==> src/rtl/midi_note_decoder.sv <==
`default_nettype none
// ============================================================================
// Module   : midi_note_decoder
// Brief    : Parses a received MIDI byte stream into Note On/Off events
//            (note/note_ready) for the polyphony dispatcher. All other
//            message types are consumed and discarded.
// Config   : define MIDI_RUNNING_STATUS_EN to honour running status across
//            events; otherwise running status is dropped after each event.
// Revision : 1.0 - initial release
// ============================================================================

package MIDI;
  typedef enum logic {
    NOTE_OFF = 1'b0,
    NOTE_ON  = 1'b1
  } note_status_t;

  typedef struct packed {
    note_status_t status;
    logic [6:0]   key;
    logic [6:0]   velocity;
  } note_change_t;
endpackage

module midi_note_decoder #(
  parameter int unsigned CHANNEL = 0,
  parameter bit          OMNI    = 1'b0
) (
  input  logic               clock_50_000_000,
  input  logic               reset,
  input  logic [7:0]         midi_byte,
  input  logic               midi_byte_ready,
  output MIDI::note_change_t note,
  output logic               note_ready,
  output logic               protocol_error
);

  localparam logic [3:0] CHAN = CHANNEL[3:0];

  typedef enum logic [1:0] {
    IDLE     = 2'd0,
    WAIT_KEY = 2'd1,
    WAIT_VEL = 2'd2,
    SKIP     = 2'd3
  } state_t;

  state_t             state_q, state_d;
  logic [6:0]         key_q, key_d;
  logic               rs_valid_q, rs_valid_d;
  MIDI::note_status_t rs_kind_q, rs_kind_d;
  MIDI::note_change_t note_q, note_d;
  logic               note_ready_q, note_ready_d;
  logic               perr_q, perr_d;

  logic is_realtime;
  logic is_note_status;
  logic chan_ok;
  logic mid_message;

  // Byte classification.
  assign is_realtime    = (midi_byte[7:3] == 5'b11111);
  assign is_note_status = (midi_byte[7:5] == 3'b100);
  assign chan_ok        = OMNI || (midi_byte[3:0] == CHAN);
  assign mid_message    = (state_q == WAIT_KEY) || (state_q == WAIT_VEL);

  // Next-state and event computation for one received byte.
  always_comb begin
    state_d      = state_q;
    key_d        = key_q;
    rs_valid_d   = rs_valid_q;
    rs_kind_d    = rs_kind_q;
    note_d       = note_q;
    note_ready_d = 1'b0;
    perr_d       = 1'b0;

    if (midi_byte_ready && !is_realtime) begin
      if (midi_byte[7]) begin
        // Any status byte aborts a partially received note message.
        perr_d = mid_message;
        if (is_note_status && chan_ok) begin
          rs_valid_d = 1'b1;
          rs_kind_d  = midi_byte[4] ? MIDI::NOTE_ON : MIDI::NOTE_OFF;
          state_d    = WAIT_KEY;
        end else begin
          rs_valid_d = 1'b0;
          state_d    = SKIP;
        end
      end else begin
        case (state_q)
          WAIT_KEY: begin
            key_d   = midi_byte[6:0];
            state_d = WAIT_VEL;
          end
          WAIT_VEL: begin
            // Note On with zero velocity is reported as a Note Off.
            note_d.status   = ((rs_kind_q == MIDI::NOTE_ON) && (midi_byte[6:0] != 7'd0))
                              ? MIDI::NOTE_ON : MIDI::NOTE_OFF;
            note_d.key      = key_q;
            note_d.velocity = midi_byte[6:0];
            note_ready_d    = 1'b1;
            state_d         = IDLE;
`ifndef MIDI_RUNNING_STATUS_EN
            rs_valid_d      = 1'b0;
`endif
          end
          IDLE: begin
            // Without running status rs_valid_q is always clear here.
            if (rs_valid_q) begin
              key_d   = midi_byte[6:0];
              state_d = WAIT_VEL;
            end else begin
              perr_d  = 1'b1;
            end
          end
          default: begin
            // SKIP: data of a discarded message is dropped silently.
          end
        endcase
      end
    end
  end

  // State and registered outputs.
  always_ff @(posedge clock_50_000_000) begin
    if (reset) begin
      state_q      <= IDLE;
      key_q        <= 7'd0;
      rs_valid_q   <= 1'b0;
      rs_kind_q    <= MIDI::NOTE_OFF;
      note_q       <= '0;
      note_ready_q <= 1'b0;
      perr_q       <= 1'b0;
    end else begin
      state_q      <= state_d;
      key_q        <= key_d;
      rs_valid_q   <= rs_valid_d;
      rs_kind_q    <= rs_kind_d;
      note_q       <= note_d;
      note_ready_q <= note_ready_d;
      perr_q       <= perr_d;
    end
  end

  assign note           = note_q;
  assign note_ready     = note_ready_q;
  assign protocol_error = perr_q;

endmodule

`default_nettype wire

==> config.mk <==
export PLATFORM = ihp-sg13g2
export DESIGN_NAME = midi_note_decoder
export DESIGN_NICKNAME = d
export VERILOG_FILES = /design/src/rtl/midi_note_decoder.sv
export SDC_FILE = /design/constraint.sdc
export NUM_CORES = 1
export LEC_CHECK = 0
export BUFFER_PORTS_ARGS = -buffer_cell sg13g2_buf_2
export CAP_MARGIN = 0
export CORE_MARGIN = 24
export CORE_UTILIZATION = 50
export CTS_CLUSTER_SIZE = 6
export DETAILED_ROUTE_END_ITERATION = 10
export GPL_TIMING_DRIVEN = 0
export PLACE_DENSITY_LB_ADDON = 0.1
export SLEW_MARGIN = 10
export SYNTH_ARGS = -nofsm -noshare
export SYNTH_HDL_FRONTEND = slang
export SYNTH_SLANG_ARGS = --single-unit
export TNS_END_PERCENT = 20
==> constraint.sdc <==
create_clock -name clock_50_000_000 -period 1 [get_ports clock_50_000_000]
set_input_delay 0.05 -clock clock_50_000_000 [delete_from_list [all_inputs] [get_ports clock_50_000_000]]
set_output_delay 0.05 -clock clock_50_000_000 [all_outputs]
set_load 0.02 [all_outputs]
==> ihp-sg13g2_excerpts/config.mk <==
# Some lines of ihp-sg13g2/config.mk
# A value set with ?= is a default, which the design's own settings replace.
export DONT_USE_CELLS += \
sg13g2_lgcp_1 \
sg13g2_sighold \
sg13g2_slgcp_1 \
sg13g2_dfrbp_2
export IO_PLACER_V ?= Metal2
export IO_PLACER_H ?= Metal3
export MIN_ROUTING_LAYER    ?= Metal2
export MAX_ROUTING_LAYER    ?= Metal5
==> ihp-sg13g2_excerpts/tech.lef <==
# Some lines of ihp-sg13g2/lef/sg13g2_tech.lef
LAYER Metal1
  TYPE ROUTING ;
  DIRECTION HORIZONTAL ;
  PITCH 0.42 ;
  WIDTH 0.16 ;
END Metal1
LAYER Metal2
  TYPE ROUTING ;
  DIRECTION VERTICAL ;
  PITCH 0.48 ;
  WIDTH 0.20 ;
END Metal2
LAYER Metal3
  TYPE ROUTING ;
  DIRECTION HORIZONTAL ;
  PITCH 0.42 ;
  WIDTH 0.20 ;
END Metal3
LAYER Metal4
  TYPE ROUTING ;
  DIRECTION VERTICAL ;
  PITCH 0.48 ;
  WIDTH 0.20 ;
END Metal4
LAYER Metal5
  TYPE ROUTING ;
  DIRECTION HORIZONTAL ;
  PITCH 0.42 ;
  WIDTH 0.20 ;
END Metal5
# Some lines of ihp-sg13g2/lef/sg13g2_stdcell.lef
SITE CoreSite
  CLASS CORE ;
  SIZE 0.48 BY 3.78 ;
END CoreSite
==> ihp-sg13g2_excerpts/setRC.tcl <==
# Some lines of ihp-sg13g2/setRC.tcl
# Resistance in kohm and capacitance in pF, per um of wire. Final timing uses extracted values instead.
set_layer_rc -layer Metal2 -resistance 2.53519E-03 -capacitance 1.69121E-04
set_layer_rc -layer Metal3 -resistance 1.54329E-03 -capacitance 1.82832E-04
set_layer_rc -layer Metal4 -resistance 6.31424E-04 -capacitance 1.66454E-04
set_layer_rc -layer Metal5 -resistance 6.84051E-04 -capacitance 8.57431E-05
set_wire_rc -signal -resistance 2.07259E-03 -capacitance 1.73072E-04
set_wire_rc -clock -resistance 2.48603E-03 -capacitance 1.44812E-04
==> ihp-sg13g2_excerpts/cells.lib <==
/* Excerpt of the cell library that the flow read, with its values unchanged. It holds, for a
   selection of cell families, the type with the most total area after synthesis (run 1). Some cells
   of the worst setup path after layout (run 1) are included. Delay tables are given for some arcs
   of that path. Further tables are examples, with their first few index points only. Everything
   else is left out. */
/* ihp-sg13g2/lib/sg13g2_stdcell_typ_1p20V_25C.lib */
library (sg13g2_stdcell_typ_1p20V_25C) {
  delay_model : table_lookup;
  capacitive_load_unit (1,pf);
  leakage_power_unit : "1pW";
  time_unit : "1ns";
  voltage_unit : "1V";
  input_threshold_pct_fall : 50;
  input_threshold_pct_rise : 50;
  nom_temperature : 25;
  nom_voltage : 1.2;
  output_threshold_pct_fall : 50;
  output_threshold_pct_rise : 50;
  slew_lower_threshold_pct_fall : 20;
  slew_lower_threshold_pct_rise : 20;
  slew_upper_threshold_pct_fall : 80;
  slew_upper_threshold_pct_rise : 80;
  operating_conditions (sg13g2_stdcell_typ_1p20V_25C) {
    process : 1;
    temperature : 25;
    voltage : 1.2;
  }
  lu_table_template (TIMING_DELAY_7x7ds1) {
    variable_1 : input_net_transition;
    variable_2 : total_output_net_capacitance;
  }
  power_lut_template (passive_POWER_7x1ds1) {
    variable_1 : input_transition_time;
  }
  cell (sg13g2_a21oi_1) {
    area : 9.072;
    cell_leakage_power : 114.477;
    pin (Y) {
      direction : "output";
      function : "!((A1*A2)+B1)";
    }
    pin (A1) {
      direction : "input";
      capacitance : 0.00301392;
    }
    pin (A2) {
      direction : "input";
      capacitance : 0.00304949;
    }
    pin (B1) {
      direction : "input";
      capacitance : 0.00287829;
    }
  }
  cell (sg13g2_buf_2) {
    area : 9.072;
    pin (X) {
      direction : "output";
      function : "A";
      timing () {
        related_pin : "A";
        timing_sense : positive_unate;
        timing_type : combinational;
        cell_fall (TIMING_DELAY_7x7ds1) {
          index_1 ("0.0186, 0.0966, 0.174, 0.3294, 0.6408, 1.263, 2.5074");
          index_2 ("0.001, 0.0468, 0.078, 0.1296, 0.216, 0.36, 0.6");
          values ( \
            "0.0610477, 0.122568, 0.157706, 0.215185, 0.311077, 0.470558, 0.736255", \
            "0.0973287, 0.160149, 0.195372, 0.252816, 0.348678, 0.508213, 0.773823", \
            "0.121182, 0.185907, 0.221283, 0.278717, 0.374545, 0.533945, 0.799671", \
            "0.154834, 0.224317, 0.259635, 0.317004, 0.4127, 0.572011, 0.837483", \
            "0.200369, 0.278554, 0.314848, 0.371552, 0.466412, 0.625818, 0.890958", \
            "0.25536, 0.348347, 0.386094, 0.442896, 0.537948, 0.696205, 0.961124", \
            "0.323575, 0.436744, 0.478766, 0.539276, 0.635419, 0.794093, 1.05872" \
          );
        }
      }
    }
    pin (A) {
      direction : "input";
      capacitance : 0.00261926;
    }
  }
  cell (sg13g2_dfrbpq_1) {
    area : 48.9888;
    cell_leakage_power : 510.516;
    pin (Q) {
      direction : "output";
      function : "IQ";
    }
    pin (CLK) {
      direction : "input";
      capacitance : 0.00276968;
      internal_power () {
        rise_power (passive_POWER_7x1ds1) {
          index_1 ("0.0186, 0.0966, 0.174");
          values ( \
            "0.0110468, 0.0106605, 0.0106869" \
          );
        }
      }
    }
    pin (D) {
      direction : "input";
      capacitance : 0.00141962;
    }
    pin (RESET_B) {
      direction : "input";
      capacitance : 0.00508666;
    }
    ff (IQ,IQN) {
      clear : "RESET_B'";
      clocked_on : "CLK";
      next_state : "D";
    }
  }
  cell (sg13g2_dfrbpq_2) {
    area : 50.8032;
    pin (Q) {
      direction : "output";
      function : "IQ";
      timing () {
        related_pin : "CLK";
        timing_sense : non_unate;
        timing_type : rising_edge;
        cell_rise (TIMING_DELAY_7x7ds1) {
          index_1 ("0.0186, 0.0966, 0.174, 0.3294, 0.6408, 1.263, 2.5074");
          index_2 ("0.001, 0.0468, 0.078, 0.1296, 0.216, 0.36, 0.6");
          values ( \
            "0.167479, 0.239245, 0.282804, 0.354412, 0.474129, 0.673521, 1.006", \
            "0.205028, 0.276785, 0.320311, 0.392013, 0.511729, 0.711206, 1.04357", \
            "0.230715, 0.302456, 0.345941, 0.417511, 0.537241, 0.736556, 1.0695", \
            "0.269105, 0.340814, 0.384362, 0.455974, 0.575667, 0.774967, 1.10725", \
            "0.3243, 0.396061, 0.439583, 0.511148, 0.630938, 0.830225, 1.16242", \
            "0.400433, 0.47233, 0.515871, 0.587529, 0.707205, 0.906748, 1.23883", \
            "0.502744, 0.575123, 0.618683, 0.690349, 0.810033, 1.00941, 1.34157" \
          );
        }
      }
    }
    pin (CLK) {
      direction : "input";
      capacitance : 0.00277906;
    }
    pin (D) {
      direction : "input";
      capacitance : 0.00142328;
    }
    pin (RESET_B) {
      direction : "input";
      capacitance : 0.00513072;
    }
    ff (IQ,IQN) {
      clear : "RESET_B'";
      clocked_on : "CLK";
      next_state : "D";
    }
  }
  cell (sg13g2_mux2_1) {
    area : 18.144;
    cell_leakage_power : 246.339;
    pin (X) {
      direction : "output";
      function : "(!S*A0)+(S*A1)";
    }
    pin (A0) {
      direction : "input";
      capacitance : 0.00278055;
    }
    pin (A1) {
      direction : "input";
      capacitance : 0.00288461;
    }
    pin (S) {
      direction : "input";
      capacitance : 0.00505031;
    }
  }
  cell (sg13g2_nand2_1) {
    area : 7.2576;
    cell_leakage_power : 81.2456;
    pin (Y) {
      direction : "output";
      function : "!(A*B)";
      timing () {
        related_pin : "B";
        timing_sense : negative_unate;
        timing_type : combinational;
        cell_rise (TIMING_DELAY_7x7ds1) {
          index_1 ("0.0186, 0.0966, 0.174, 0.3294, 0.6408, 1.263, 2.5074");
          index_2 ("0.001, 0.0234, 0.039, 0.0648, 0.108, 0.18, 0.3");
          values ( \
            "0.0264791, 0.090237, 0.133536, 0.204924, 0.324401, 0.523744, 0.855106", \
            "0.0522366, 0.133473, 0.178013, 0.249646, 0.36911, 0.568743, 0.899858", \
            "0.0659379, 0.1681, 0.217453, 0.29175, 0.411651, 0.610547, 0.942475", \
            "0.0840519, 0.222351, 0.284003, 0.369849, 0.497313, 0.699015, 1.03054", \
            "0.106256, 0.301444, 0.384298, 0.495999, 0.649235, 0.869541, 1.20945", \
            "0.131124, 0.403961, 0.522651, 0.673976, 0.877915, 1.15026, 1.53505", \
            "0.154918, 0.530652, 0.699457, 0.919187, 1.20134, 1.57142, 2.06205" \
          );
        }
      }
    }
    pin (A) {
      direction : "input";
      capacitance : 0.00288593;
    }
    pin (B) {
      direction : "input";
      capacitance : 0.00297812;
    }
  }
  cell (sg13g2_nor2_1) {
    area : 7.2576;
    cell_leakage_power : 82.9235;
    pin (Y) {
      direction : "output";
      function : "!(A+B)";
    }
    pin (A) {
      direction : "input";
      capacitance : 0.00304068;
    }
    pin (B) {
      direction : "input";
      capacitance : 0.00291906;
    }
  }
}
## After elaboration in Yosys (flattened, before gate mapping)

Cells that the tools add are included.

| storage, ports and cells | value |
|---|---|
| word-level logic and storage cells | 50 |
| output and inout bits | 17 |
| register bits | 28 |
| bits of input ports | 11 |

| cells by class | value |
|---|---|
| equality and inequality tests | 6 |
| bitwise logic cells | 2 |
| mux-type cells | 15 |
| reduce and logical (&&, ||, !) cells | 18 |

Operators with widths:

| operator | number |
|---|---|
| case mux 7 bit (2 select lines) | 1 |
| two-way mux 1 bit | 9 |
| AND reduction 3 bit | 3 |
| two-way mux 7 bit | 1 |
| nonzero test 7 bit | 1 |
| two-way mux 2 bit | 3 |
| case mux 2 bit (3 select lines) | 1 |
| equality test 5 bit (second input constant) | 1 |
| logical NOT 4 bit | 1 |
| AND reduction 4 bit | 1 |
| nonzero test 2 bit | 2 |
| nonzero test 4 bit | 1 |
| equality test 3 bit (second input constant) | 1 |
| logical AND 1 bit | 3 |
| != test 3 bit (second input constant) | 1 |
| OR reduction 3 bit | 1 |
| equality test 2 x 1 -> 1 bit (second input constant) | 1 |
| equality test 2 bit (second input constant) | 1 |
| logical NOT 2 bit | 1 |
| != test 2 bit (second input constant) | 1 |
| inverter 1 bit | 2 |
| AND reduction 2 bit | 1 |
| OR reduction 2 bit | 1 |
| logical NOT 1 bit | 1 |
| logical OR 1 bit | 1 |

## Logic depth before layout (Yosys ltp)

Gate-level depths: netlist (run 1).

| logic depth | value |
|---|---|
| depth in word-level cells | 5 |
| depth in mapped cells | 6 |
| gate-level depth less buffers | 4 |

## Worst setup path after synthesis (run 1)

Ideal clock, no wire load.

| timing | value |
|---|---|
| path type | register to register |
| from | register state_q[1] |
| to | register note_q, in the netlist note[10] |
| required time | 874 ps |
| clock period less this slack | 893 ps |
| slack | 107 ps |
| library setup time | 126 ps |
| data arrival time | 767 ps |
| cell stages (with the launch flop) | 6 |
| buffers on the path | 1 |
| path through | dfrbpq_1 > nor2b_1 > nor2b_2 > buf_8 > nand2_1 > a21oi_1 |

| between the ends | value |
|---|---|
| longest elaborated chain between the ends | 2 |

Ends and longest elaborated chain:

| element | line | RTL |
|---|---|---|
| start: declaration | 47 | `state_t state_q, state_d;` |
| start signal: assignment | 134 | `state_q <= state_d;` |
| equality test 2 bit | 89 | `case (state_q)` |
| AND reduction 3 bit (no line) | n/a |  |
| end signal: assignment | 138 | `note_q <= note_d;` |
| end: declaration | 51 | `MIDI::note_change_t note_q, note_d;` |

No other way between the ends.
A chain may end at the register's enable or synchronous reset.

## Worst setup path after layout (run 1)

| timing | value |
|---|---|
| from | register state_q[1] |
| to | register note_q, in the netlist note[12] |

The elaborated chain is that of the path after synthesis.

## Cells and area after synthesis (run 1), for the excerpt's cell types

Cells by type:

| cell type | number | total area (sq um) |
|---|---|---|
| dfrbpq_1 | 28 | 1371.7 |
| nand2_1 | 37 | 268.5 |
| a21oi_1 | 25 | 226.8 |
| mux2_1 | 2 | 36.3 |
| nor2_1 | 4 | 29.0 |
| buf_2 | 2 | 18.1 |
| other types (17) | 40 | 402.8 |
| total | 138 | 2353.2 |

## Worst setup path after layout (run 1), arc by arc

Loads are pin plus wire capacitance. Wire resistance can move a delay away from a plain table lookup.

| launch | value |
|---|---|
| path type | register to register |
| clock arrival at the launching flip-flop | 0.2129 ns |

Arc by arc:

| cell type | arc | transitions | wire delay to the input (ns) | input slew (ns) | fanout | load (pF) | cell delay (ns) | arrival at the output (ns) |
|---|---|---|---|---|---|---|---|---|
| dfrbpq_2 | CLK->Q | rise->rise | 0.0000 | 0.0866 | 2 | 0.0093 | 0.2131 | 0.4260 |
| nor2b_2 | B_N->Y | rise->rise | 0.0001 | 0.0335 | 3 | 0.0152 | 0.1277 | 0.5537 |
| nand2b_1 | B->Y | rise->fall | 0.0002 | 0.0808 | 1 | 0.0078 | 0.0883 | 0.6423 |
| buf_4 | A->X | fall->fall | 0.0001 | 0.0624 | 8 | 0.0372 | 0.1086 | 0.7509 |
| buf_2 | A->X | fall->fall | 0.0003 | 0.0427 | 3 | 0.0263 | 0.1062 | 0.8574 |
| buf_8 | A->X | fall->fall | 0.0004 | 0.0524 | 8 | 0.0364 | 0.0916 | 0.9494 |
| nand2_1 | B->Y | fall->rise | 0.0004 | 0.0292 | 1 | 0.0111 | 0.0597 | 1.0095 |
| a21oi_2 | A2->Y | rise->fall | 0.0002 | 0.0583 | 1 | 0.0037 | 0.0609 | 1.0706 |

| end of the path | value |
|---|---|
| data arrival time | 1.0706 ns |
| required time | 1.0862 ns |
| slack | 0.0156 ns |

==> qor.log, run 1 <==
INFO  status         status=finished, final reports clean
INFO  power_and_ir_drop pd_cells=653.0nW/um2
INFO  setup_path     end_kind=register
INFO  die            starting_density=53.73%
INFO  power_and_ir_drop relative_contribution_of_the_clock_network_to_total_power=15.9%
INFO  die            core-area=4380um2
INFO  finish         seq_area=1375um2
INFO  grt            grt_remaining_overflow=0
INFO  grt            grt_antenna_before_repair=0
INFO  grt            global_route_wire_length_before_repair=7214um
INFO  sta            layout_worst_path_cycle_share=98.44%
INFO  grt            number_of_global_route_vias_before_repair=1,099
INFO  routing        via_count=1,144
INFO  routing        ant_nets=0
INFO  routing        drc_errors=0
INFO  die            tap_cells=0
INFO  setup_path     maximum_fanout_along_the_worst_path=8
INFO  die            io_pins=28
INFO  logic_synthesis syn_area=2353um2
INFO  die            die-width=116.6um
INFO  sta            final_critical_path_required_period=0.9844ns
INFO  sta            max_clock_freq=1.016GHz
INFO  flow_run       max_cap_violations=0
INFO  setup_path     worstPathCellList=nor2b_2, nand2b_1, buf_4, buf_2, buf_8, nand2_1, a21oi_2
INFO  power_and_ir_drop power.internal=1.700mW
INFO  die            dieHeight=116.6um
INFO  sta            finalHoldViolCount=0
INFO  cts            clock_latency=0.21ns
INFO  logic_synthesis postSynthCellCount=138
INFO  cts            tritoncts_clock_tree=done
INFO  die            placementRows=17
INFO  power_and_ir_drop power.sequential.fraction=75.9%
INFO  finish         drive_above_1_share=24.54%
INFO  finish         area_growth=31.53%
INFO  routing        drtPass1Iterations=4
INFO  placed_design  routabilityCongestion=0.4962
INFO  finish         final_net_count=229
INFO  sta            setup_skew=0.01467ns
INFO  power_and_ir_drop cellLeakagePower=93.01nW
INFO  setup_path     timing.critical_path.buf_inv=3
INFO  setup_path     critical-path-slowest-cell=sg13g2_dfrbpq_2
INFO  power_and_ir_drop power.switching_fraction=15.89%
INFO  placed_design  area_post_placement=2829um2
INFO  setup_path     cp_top_family=buffers and inverters
INFO  logic_synthesis syn-mean-instance-area=17.05um2
INFO  logic_synthesis synth_warnings=1
INFO  placed_design  io_buffer_count=26
INFO  power_and_ir_drop power.net_switching=0.3211mW
INFO  setup_path     worst_r2r_path_depth=7
INFO  cts            clock-sinks=28
INFO  cts            clk_path_buf_depth=2
INFO  placed_design  dp_hpwl=3586um
INFO  sta            worst_pin_slew=0.2568ns
INFO  sta            setup-tns-final=0ns
INFO  cts            clk_root_buffer_cell=sg13g2_buf_2
INFO  routing        vias_per_cell=5.296
INFO  grt            grt_max_degree=9
INFO  cts            num_cts_buffers=5
INFO  sta            normalized_max_slew_margin=89.76%
INFO  die            die_area=13,600um2
INFO  routing        wl_per_cell=22.59um
INFO  setup_path     cp_depth=7
INFO  finish         antennaDiodeCount=0
INFO  sta            fanout_violations=0
INFO  sta            grt_setup_unrepaired=true
INFO  min_path       hp-class=input port to register
INFO  cts            clk_pin_slew_worst_paths=0.09ns
INFO  logic_synthesis synth_top_flop_cell=sg13g2_dfrbpq_1
INFO  finish         multi_input_comb_area=907.2um2
INFO  grt            globalRouteTotalUtil=4.828%
INFO  min_path       hold_path_depth=3
INFO  setup_path     delay_of_the_slowest_critical_path_stage=0.21ns
INFO  finish         finalInstanceArea=3095um2
INFO  logic_synthesis ys_ff_latch=28
INFO  setup_path     cp.arrival=1.07ns
INFO  setup_path     worst_ep_required_time=1.09ns
INFO  setup_path     timing.setup.critical_path_class=register to register
INFO  logic_synthesis yosysSeqAreaShare=58.29%
INFO  power_and_ir_drop power.ir.vdd_worst=0.003383V
INFO  setup_path     worstSetupStartpointType=register
INFO  finish         filler_cell_count=226
INFO  sta            finalSetupViolations=0
INFO  routing        totalWireLength=4880um
INFO  routing        violation_count_after_the_first_detailed_route_iteration=176
INFO  sta            timing_max_transition_violations_final=0
INFO  logic_synthesis synth_cell_types=23
INFO  cts            ctsHtreeMaxLevel=2
INFO  power_and_ir_drop combPwrFrac=8.2%
cells in the final DEF (no fill, tap or decap), types with 3 or more instances in the layout:
master / synthesis / final
sg13g2_buf_2: 2 / 36
sg13g2_nand2_1: 37 / 35
sg13g2_tiehi: 1 / 28
sg13g2_dfrbpq_1: 28 / 26
sg13g2_a21oi_1: 25 / 22
sg13g2_buf_1: 3 / 13
sg13g2_nand2b_1: 10 / 10
sg13g2_nand4_1: 5 / 5
sg13g2_nand3_1: 5 / 5
sg13g2_nor2_1: 4 / 4
sg13g2_buf_8: 1 / 4
sg13g2_a21oi_2: 0 / 3
sg13g2_inv_1: 3 / 3
sg13g2_dlygate4sd3_1: 0 / 3
metal layers:
metal   wire, um  global-route usage, %  share of wire [%]  up-vias
Metal5         0                      0                  0        -
Metal1         -                      -                  -      613
Metal4       224                      0                4.6        0
Metal3      2040                  7.330                 42       44
Metal2      2615                  12.62                 54      487
worst paths after layout:
| path | from | to | slack, ns |
|---|---|---|---|
| max | state_q[1] | note[12] | 0.02 |
| max reg2reg | state_q[1] | note[12] | 0.02 |
| min reg2reg | key_q[3] | note[10] | 0.31 |
| min | midi_byte[0] | note[0] | 0.03 |
stage by stage:
stage | setup WS [ns] | std cells | hold slack [ns] | utilization, % | power, mW
3_5_place_dp | -0.2244 | 197 | 0.2352 | 64.58 | 1.698
6_report | 0.01558 | 216 | 0.02864 | 70.67 | 2.021
3_3_place_gp | -0.03884 | 191 | 0.2432 | 63.59 | 1.689
2_1_floorplan | 0.1071 | 165 | 0.1558 | - | 1.645
5_1_grt | -0.03073 | 216 | 0.0003120 | 70.67 | 2.081
4_1_cts | 0.005915 | 206 | 0.008547 | 66.65 | 2.004
worst register-to-register path, stage delays in order (launching register included):
cell             delay, ns
sg13g2_dfrbpq_2       0.21
sg13g2_nor2b_2        0.13
sg13g2_nand2b_1       0.09
sg13g2_buf_4          0.11
sg13g2_buf_2          0.11
sg13g2_buf_8          0.09
sg13g2_nand2_1        0.06
sg13g2_a21oi_2        0.06
kinds of logic (layout without fill, tap and decap cells):
| group | after synthesis | in the layout | synth area share (%) |
|---|---|---|---|
| and+or+nand+nor | 69 | 69 | 24.98 |
| muxes | 2 | 2 | 1.542 |
| DFF | 28 | 28 | 58.29 |
| other | 1 | 28 | 0.3084 |
| buffers and inverters | 10 | 61 | 4.009 |
| AOI/OAI and AO/OA | 28 | 28 | 10.87 |
power by group through the flow:
stage / clock, mW / combinational [mW] / sequential [mW]
3_3_place_gp: 0 / 0.120 / 1.57
5_1_grt: 0.369 / 0.182 / 1.53
2_1_floorplan: 0 / 0.0717 / 1.57
3_5_place_dp: 0 / 0.128 / 1.57
6_report: 0.322 / 0.166 / 1.53
4_1_cts: 0.332 / 0.140 / 1.53
flip-flops by register name (all words and copies together) (netlist names):
register and flops:
rs_kind_q 1, note 15, key_q 7, state_q 2, protocol_error 1, note_ready 1
rs_valid_q 1
area by class of cell:
class / count / share of cell area (%)
timing repair buffer: 46 / 15.18
inverter: 3 / 0.5275
tie: 28 / 6.565
sequential: 28 / 44.43
multi-input combinational: 99 / 29.31
buffer: 7 / 2.521
clock buffer: 5 / 1.465
repair_timing:
item / CTS / global route
setup endpoints to repair: 16 / 17
hold buffers: 0 / 3
setup buffers: 4 / 7
pin swaps: 1 / 3
endpoints found under the hold margin: 0 / 2
resized for setup: 7 / 13
Yosys cell counts (all sizes together), types with 3 or more instances:
| master | count | share of area (%) |
|---|---|---|
| a21oi | 25 | 9.6 |
| buf | 7 | 3.3 |
| dfrbpq | 28 | 58 |
| inv | 3 | 0.69 |
| nand2 | 37 | 11 |
| nand2b | 10 | 3.9 |
| nand3 | 5 | 1.9 |
| nand4 | 5 | 2.3 |
| nor2 | 4 | 1.2 |
Note: power is estimated with default switching activity, not from simulation.
==> inputs of run 2 (changes only) <==
Settings changed: CTS_BUF_LIST set to sg13g2_buf_16.
==> qor.log, run 2 (synthesis gave the netlist of run 1 again) <==
INFO  status         status=finished, final reports clean [unchanged]
INFO  sta            finalSetupViolations=0 [unchanged]
INFO  cts            clk_path_buf_depth=2 [unchanged]
INFO  die            die-width=116.6um [unchanged]
INFO  die            dieHeight=116.6um [unchanged]
INFO  grt            grt_antenna_before_repair=0 [unchanged]
INFO  cts            num_cts_buffers=5 [unchanged]
INFO  sta            worst_slack=0.06075ns [was 0.01558 ns]
INFO  setup_path     cp.arrival=0.95ns [was 1.07 ns]
INFO  finish         largest_register_ff_count=15 [unchanged]
INFO  power_and_ir_drop power.ir.vdd_worst=0.01234V [was 0.003383 V]
INFO  routing        drc_errors=0 [unchanged]
INFO  sta            max_clock_freq=1.065GHz [was 1.016 GHz]
INFO  flow_run       max_cap_violations=0 [unchanged]
INFO  die            tap_cells=0 [unchanged]
INFO  sta            layout_worst_path_cycle_share=93.92% [was 98.44%]
INFO  routing        via_count=1,102 [was 1,144]
INFO  cts            clock_latency=0.13ns [was 0.21 ns]
INFO  die            starting_density=53.73% [unchanged]
INFO  cts            clk_root_buffer_cell=sg13g2_buf_16 [was sg13g2_buf_2]
INFO  finish         final_net_count=223 [was 229]
INFO  routing        totalWireLength=4646um [was 4880 um]
INFO  sta            fanout_violations=0 [unchanged]
INFO  sta            grt_setup_unrepaired=true [unchanged]
INFO  setup_path     setup.reg_to_reg.worst_slack=0.06ns [was 0.02 ns]
INFO  cts            ctsHtreeMaxLevel=2 [unchanged]
INFO  power_and_ir_drop cellLeakagePower=93.05nW [was 93.01 nW]
INFO  grt            globalRouteTotalUtil=4.806% [was 4.828%]
INFO  routing        violation_count_after_the_first_detailed_route_iteration=90 [was 176]
INFO  placed_design  dp_hpwl=3586um [unchanged]
INFO  routing        drtPass1Iterations=4 [unchanged]
INFO  finish         filler_cell_count=214 [was 226]
INFO  grt            number_of_global_route_vias_before_repair=1,111 [was 1,099]
INFO  cts            clock-sinks=28 [unchanged]
INFO  finish         antennaDiodeCount=0 [unchanged]
INFO  finish         commonest_non_fill_non_tap_cells_in_the_layout=sg13g2_nand2_1 (37), sg13g2_buf_2 (29), sg13g2_tiehi (28), sg13g2_dfrbpq_1 (26), sg13g2_a21oi_1 (22) [was sg13g2_buf_2 (36), sg13g2_nand2_1 (35), sg13g2_tiehi (28), sg13g2_dfrbpq_1 (26), sg13g2_a21oi_1 (22)]
INFO  routing        vias_per_cell=5.248 [was 5.296]
INFO  routing        wl_per_cell=22.12um [was 22.59 um]
INFO  die            io_pins=28 [unchanged]
INFO  grt            grt_remaining_overflow=0 [unchanged]
INFO  finish         post-route-util=72.16% [was 70.67%]
INFO  die            placementRows=17 [unchanged]
INFO  placed_design  io_buffer_count=26 [unchanged]
INFO  placed_design  routabilityCongestion=0.4962 [unchanged]
INFO  sta            timing_max_transition_violations_final=0 [unchanged]
INFO  sta            worst_pin_slew=0.2498ns [was 0.2568 ns]
INFO  finish         drive_above_1_share=22.86% [was 24.54%]
INFO  sta            finalHoldViolCount=0 [unchanged]
INFO  sta            setup_skew=0.002722ns [was 0.01467 ns]
INFO  finish         final_common_cell=sg13g2_nand2_1 [was sg13g2_buf_2]
INFO  cts            clk_pin_slew_worst_paths=0.02ns [was 0.09 ns]
INFO  grt            grt_max_degree=9 [unchanged]
INFO  setup_path     maximum_fanout_along_the_worst_path=8 [unchanged]
INFO  power_and_ir_drop pd_cells=866.5nW/um2 [was 653.0 nW/um2]
INFO  setup_path     setup.worst_path.start=state_q[1] [unchanged]
INFO  grt            global_route_wire_length_before_repair=7329um [was 7214 um]
INFO  cts            tritoncts_clock_tree=done [unchanged]
INFO  setup_path     timing.setup.critical_path_class=register to register [unchanged]
INFO  min_path       hp-class=input port to register [unchanged]
INFO  setup_path     worstSetupStartpointType=register [unchanged]
INFO  cts            ctsHoldBuffers=0 [unchanged]
INFO  setup_path     startpoint_of_the_worst_register_to_register_path=state_q[1] [unchanged]
INFO  sta            normalized_max_slew_margin=90.04% [was 89.76%]
INFO  min_path       hold_path_startpoint=reset [was midi_byte[0]]
INFO  routing        ant_nets=0 [unchanged]
INFO  die            die_area=13,600um2 [unchanged]
INFO  sta            final_critical_path_required_period=0.9392ns [was 0.9844 ns]
INFO  setup_path     worst_ep_required_time=1.01ns [was 1.09 ns]
INFO  finish         area_growth=34.31% [was 31.53%]
INFO  setup_path     end_kind=register [unchanged]
INFO  placed_design  pre_cts_ws=-0.2244ns [unchanged]
INFO  die            core-area=4380um2 [unchanged]
run 2: final cells by class:
type	count	area [um2]	share of cell area, %
flip-flops and latches	28	1375	43.51
multi-input cells	99	899.9	28.47
repair buffers	40	361.1	11.42
clock buffers	5	226.8	7.176
tie cells	28	203.2	6.429
plain buffers	7	78.02	2.468
inverters	3	16.33	0.5166
run 2: path summary, 6_finish.rpt:
check,to,depth (start not counted)
worst min-delay path,key_q[3],2
worst min register to register,note[10],2
worst max register to register,note[8],7
worst max-delay path,note[8],7
run 2: what timing repair did:
item / in CTS / in global routing
setup buffers: 5 / 3
gates resized for setup: 6 / 6
pin swaps: 1 / 1
setup endpoints to repair: 15 / 14
endpoints found under the hold margin: 0 / 0
run 2: worst max-delay path, cell delays in order (launching register included):
cell             delay (ns)
sg13g2_dfrbpq_2        0.18
sg13g2_nor2b_2         0.09
sg13g2_nand2b_1        0.04
sg13g2_buf_4           0.11
sg13g2_buf_2           0.11
sg13g2_buf_4           0.12
sg13g2_nand2_1         0.09
sg13g2_a21oi_2         0.08
run 2: layer usage:
| metal | vias to the layer above | wire length, um | GRT usage (%) |
|---|---|---|---|
| Metal4 | 0 | 111 | 0 |
| Metal3 | 23 | 2016 | 7.407 |
| Metal5 | - | 0 | 0 |
| Metal2 | 478 | 2518 | 12.41 |
| Metal1 | 601 | - | - |
run 2: report_power, final:
group / total (mW) / internal (mW) / switching, mW
Clock: 1.03 / 0.728 / 0.305
Sequential: 1.56 / 1.55 / 0.00785
Combinational: 0.148 / 0.0594 / 0.0888
run 2: metrics by stage:
stage | TNS [ns] | instance area, um2 | cells | total power [mW] | hold WS, ns
6_report | 0 | 3161 | 210 | 2.739 | 0.08510
5_1_grt | -0.01439 | 3161 | 210 | 2.810 | 0.1010
4_1_cts | 0 | 3110 | 207 | 2.743 | 0.09125
3_5_place_dp | -2.130 | 2829 | 197 | 1.698 | 0.2352
3_3_place_gp | -0.2707 | 2785 | 191 | 1.689 | 0.2432
2_1_floorplan | 0 | 2549 | 165 | 1.645 | 0.1558
==> inputs of run 3 (changes only) <==
Settings changed: PLACE_DENSITY set to 0.85, PLACE_DENSITY_LB_ADDON 0.1 to unset.
==> qor.log, run 3 (synthesis gave the netlist of run 1 again) <==
INFO  cts            num_cts_buffers=5 [unchanged]
INFO  min_path       hp-class=input port to register [unchanged]
INFO  die            starting_density=53.73% [unchanged]
INFO  cts            ctsHtreeMaxLevel=2 [unchanged]
INFO  power_and_ir_drop power.switching_fraction=14.57% [was 14.68%]
INFO  setup_path     timing.setup.critical_path_class=register to register [unchanged]
INFO  cts            clock-sinks=28 [unchanged]
INFO  sta            worst_slack=0.03607ns [was 0.06075 ns]
INFO  setup_path     maximum_fanout_along_the_worst_path=8 [unchanged]
INFO  sta            timing_max_transition_violations_final=0 [unchanged]
INFO  power_and_ir_drop relative_contribution_of_the_clock_network_to_total_power=37.5% [was 37.7%]
INFO  die            io_pins=28 [unchanged]
INFO  finish         largest_register_ff_count=15 [unchanged]
INFO  die            die-width=116.6um [unchanged]
INFO  sta            layout_worst_path_cycle_share=96.39% [was 93.92%]
INFO  power_and_ir_drop power.sequential.fraction=57.0% [was 56.8%]
INFO  routing        wl_per_cell=23.50um [was 22.12 um]
INFO  routing        ant_nets=0 [unchanged]
INFO  setup_path     end_kind=register [unchanged]
INFO  sta            fanout_violations=0 [unchanged]
INFO  finish         commonest_non_fill_non_tap_cells_in_the_layout=sg13g2_nand2_1 (37), sg13g2_buf_2 (29), sg13g2_tiehi (28), sg13g2_dfrbpq_1 (26), sg13g2_a21oi_1 (25) [was sg13g2_nand2_1 (37), sg13g2_buf_2 (29), sg13g2_tiehi (28), sg13g2_dfrbpq_1 (26), sg13g2_a21oi_1 (22)]
INFO  sta            finalHoldViolCount=0 [unchanged]
INFO  setup_path     cp.arrival=0.97ns [was 0.95 ns]
INFO  die            dieHeight=116.6um [unchanged]
INFO  power_and_ir_drop power.ir.vdd_worst=0.006502V [was 0.01234 V]
INFO  die            tap_cells=0 [unchanged]
INFO  routing        violation_count_after_the_first_detailed_route_iteration=103 [was 90]
INFO  cts            clock_latency=0.13ns [about the same]
INFO  die            placementRows=17 [unchanged]
INFO  placed_design  place_inst=197 [unchanged]
INFO  sta            finalSetupViolations=0 [unchanged]
INFO  grt            global_route_wire_length_before_repair=7567um [was 7329 um]
INFO  finish         drive_above_1_share=20.95% [was 22.86%]
INFO  placed_design  pre_cts_ws=-0.2364ns [was -0.2244 ns]
INFO  grt            globalRouteTotalUtil=5.020% [was 4.806%]
INFO  sta            setup_skew=0.001031ns [was 0.002722 ns]
INFO  sta            final_critical_path_required_period=0.9639ns [was 0.9392 ns]
INFO  routing        totalWireLength=4935um [was 4646 um]
INFO  die            core-area=4380um2 [unchanged]
INFO  flow_run       max_cap_violations=0 [unchanged]
INFO  placed_design  io_buffer_count=26 [unchanged]
INFO  cts            clk_path_buf_depth=2 [unchanged]
INFO  power_and_ir_drop power.internal=2.339mW [was 2.337 mW]
INFO  setup_path     worstSetupStartpointType=register [unchanged]
INFO  sta            worst_pin_slew=0.2513ns [was 0.2498 ns]
INFO  sta            setup-tns-final=0ns [unchanged]
INFO  placed_design  routabilityCongestion=0.5006 [was 0.4962]
INFO  finish         final_net_count=223 [unchanged]
INFO  grt            grt_max_degree=9 [unchanged]
INFO  power_and_ir_drop power.net_switching=0.3990mW [was 0.4020 mW]
INFO  routing        drtPass1Iterations=4 [unchanged]
INFO  finish         antennaDiodeCount=0 [unchanged]
INFO  power_and_ir_drop combPwrFrac=5.6% [was 5.4%]
INFO  power_and_ir_drop p_total=2.738mW [was 2.739 mW]
INFO  routing        vias_per_cell=5.667 [was 5.248]
INFO  finish         area_growth=33.31% [was 34.31%]
INFO  finish         filler_cell_count=192 [was 214]
INFO  grt            grt_remaining_overflow=0 [unchanged]
INFO  grt            number_of_global_route_vias_before_repair=1,183 [was 1,111]
INFO  cts            tritoncts_clock_tree=done [unchanged]
INFO  placed_design  dp_hpwl=3627um [was 3586 um]
INFO  routing        via_count=1,190 [was 1,102]
INFO  sta            normalized_max_slew_margin=89.98% [was 90.04%]
INFO  status         status=finished, final reports clean [unchanged]
INFO  finish         post_layout_nonfiller_instances=210 [unchanged]
INFO  cts            clk_root_buffer_cell=sg13g2_buf_16 [unchanged]
INFO  sta            worst_hold_slack=0.07290ns [was 0.08510 ns]
INFO  power_and_ir_drop cellLeakagePower=97.98nW [was 93.05 nW]
INFO  setup_path     worst_ep_required_time=1.01ns [about the same]
INFO  die            die_area=13,600um2 [unchanged]
INFO  grt            grt_antenna_before_repair=0 [unchanged]
INFO  finish         finalInstanceArea=3137um2 [was 3161 um2]
INFO  placed_design  area_post_placement=2829um2 [unchanged]
INFO  finish         post-route-util=71.62% [was 72.16%]
INFO  cts            clk_pin_slew_worst_paths=0.02ns [about the same]
INFO  routing        drc_errors=0 [unchanged]
INFO  power_and_ir_drop pd_cells=872.6nW/um2 [was 866.5 nW/um2]
INFO  sta            max_clock_freq=1.037GHz [was 1.065 GHz]
INFO  finish         final_common_cell=sg13g2_nand2_1 [unchanged]
run 3: cell count changes in the layout (fill, tap and decap cells not counted):
cell and change:
sg13g2_buf_4 -1, sg13g2_a21oi_2 -3, sg13g2_buf_1 +1, sg13g2_a21oi_1 +3
run 3: worst max-delay path, cell delays in order (launching register included):
cell	delay [ns]
sg13g2_dfrbpq_2	0.20
sg13g2_buf_1	0.09
sg13g2_nor3_2	0.13
sg13g2_buf_2	0.12
sg13g2_buf_2	0.13
sg13g2_nand2_1	0.09
sg13g2_a21oi_1	0.08
run 3: layout make-up:
class | count | area [um2] | share of cell area (%)
tie cells | 28 | 203.2 | 6.478
clock buffers | 5 | 226.8 | 7.230
flip-flops and latches | 28 | 1375 | 43.84
repair buffers | 40 | 353.8 | 11.28
multi-input cells | 99 | 883.6 | 28.17
inverters | 3 | 16.33 | 0.5205
plain buffers | 7 | 78.02 | 2.487
run 3: final timing paths:
kind	start	end	slack (ns)	cells after the start
min	reset	key_q[2]	0.07	2
max	state_q[1]	key_q[4]	0.04	6
max reg2reg	state_q[1]	key_q[4]	0.04	6
min reg2reg	note[5]	note[5]	0.29	2
run 3: layer usage:
layer   up-vias  wire length, um  global-route usage, %
Metal1      608                -                      -
Metal2      527             2581                  13.20
Metal3       55             2083                  7.382
Metal4        0              270                 0.2381
Metal5        -                0                      0
run 3: power groups by stage:
stage	Sequential (mW)	Clock (mW)	Combinational [mW]
3_5_place_dp	1.57	0	0.129
6_report	1.56	1.03	0.152
5_1_grt	1.56	1.09	0.167
4_1_cts	1.56	1.04	0.133
2_1_floorplan	1.57	0	0.0717
3_3_place_gp	1.57	0	0.119
run 3: what timing repair did:
action                                  in CTS  in global routing
endpoints found under the setup margin      17                 20
hold endpoints to repair                     0                  0
pin swaps                                    1                  0
gates resized for setup                      5                  3
hold buffers                                 0                  0
setup buffers                                2                  6
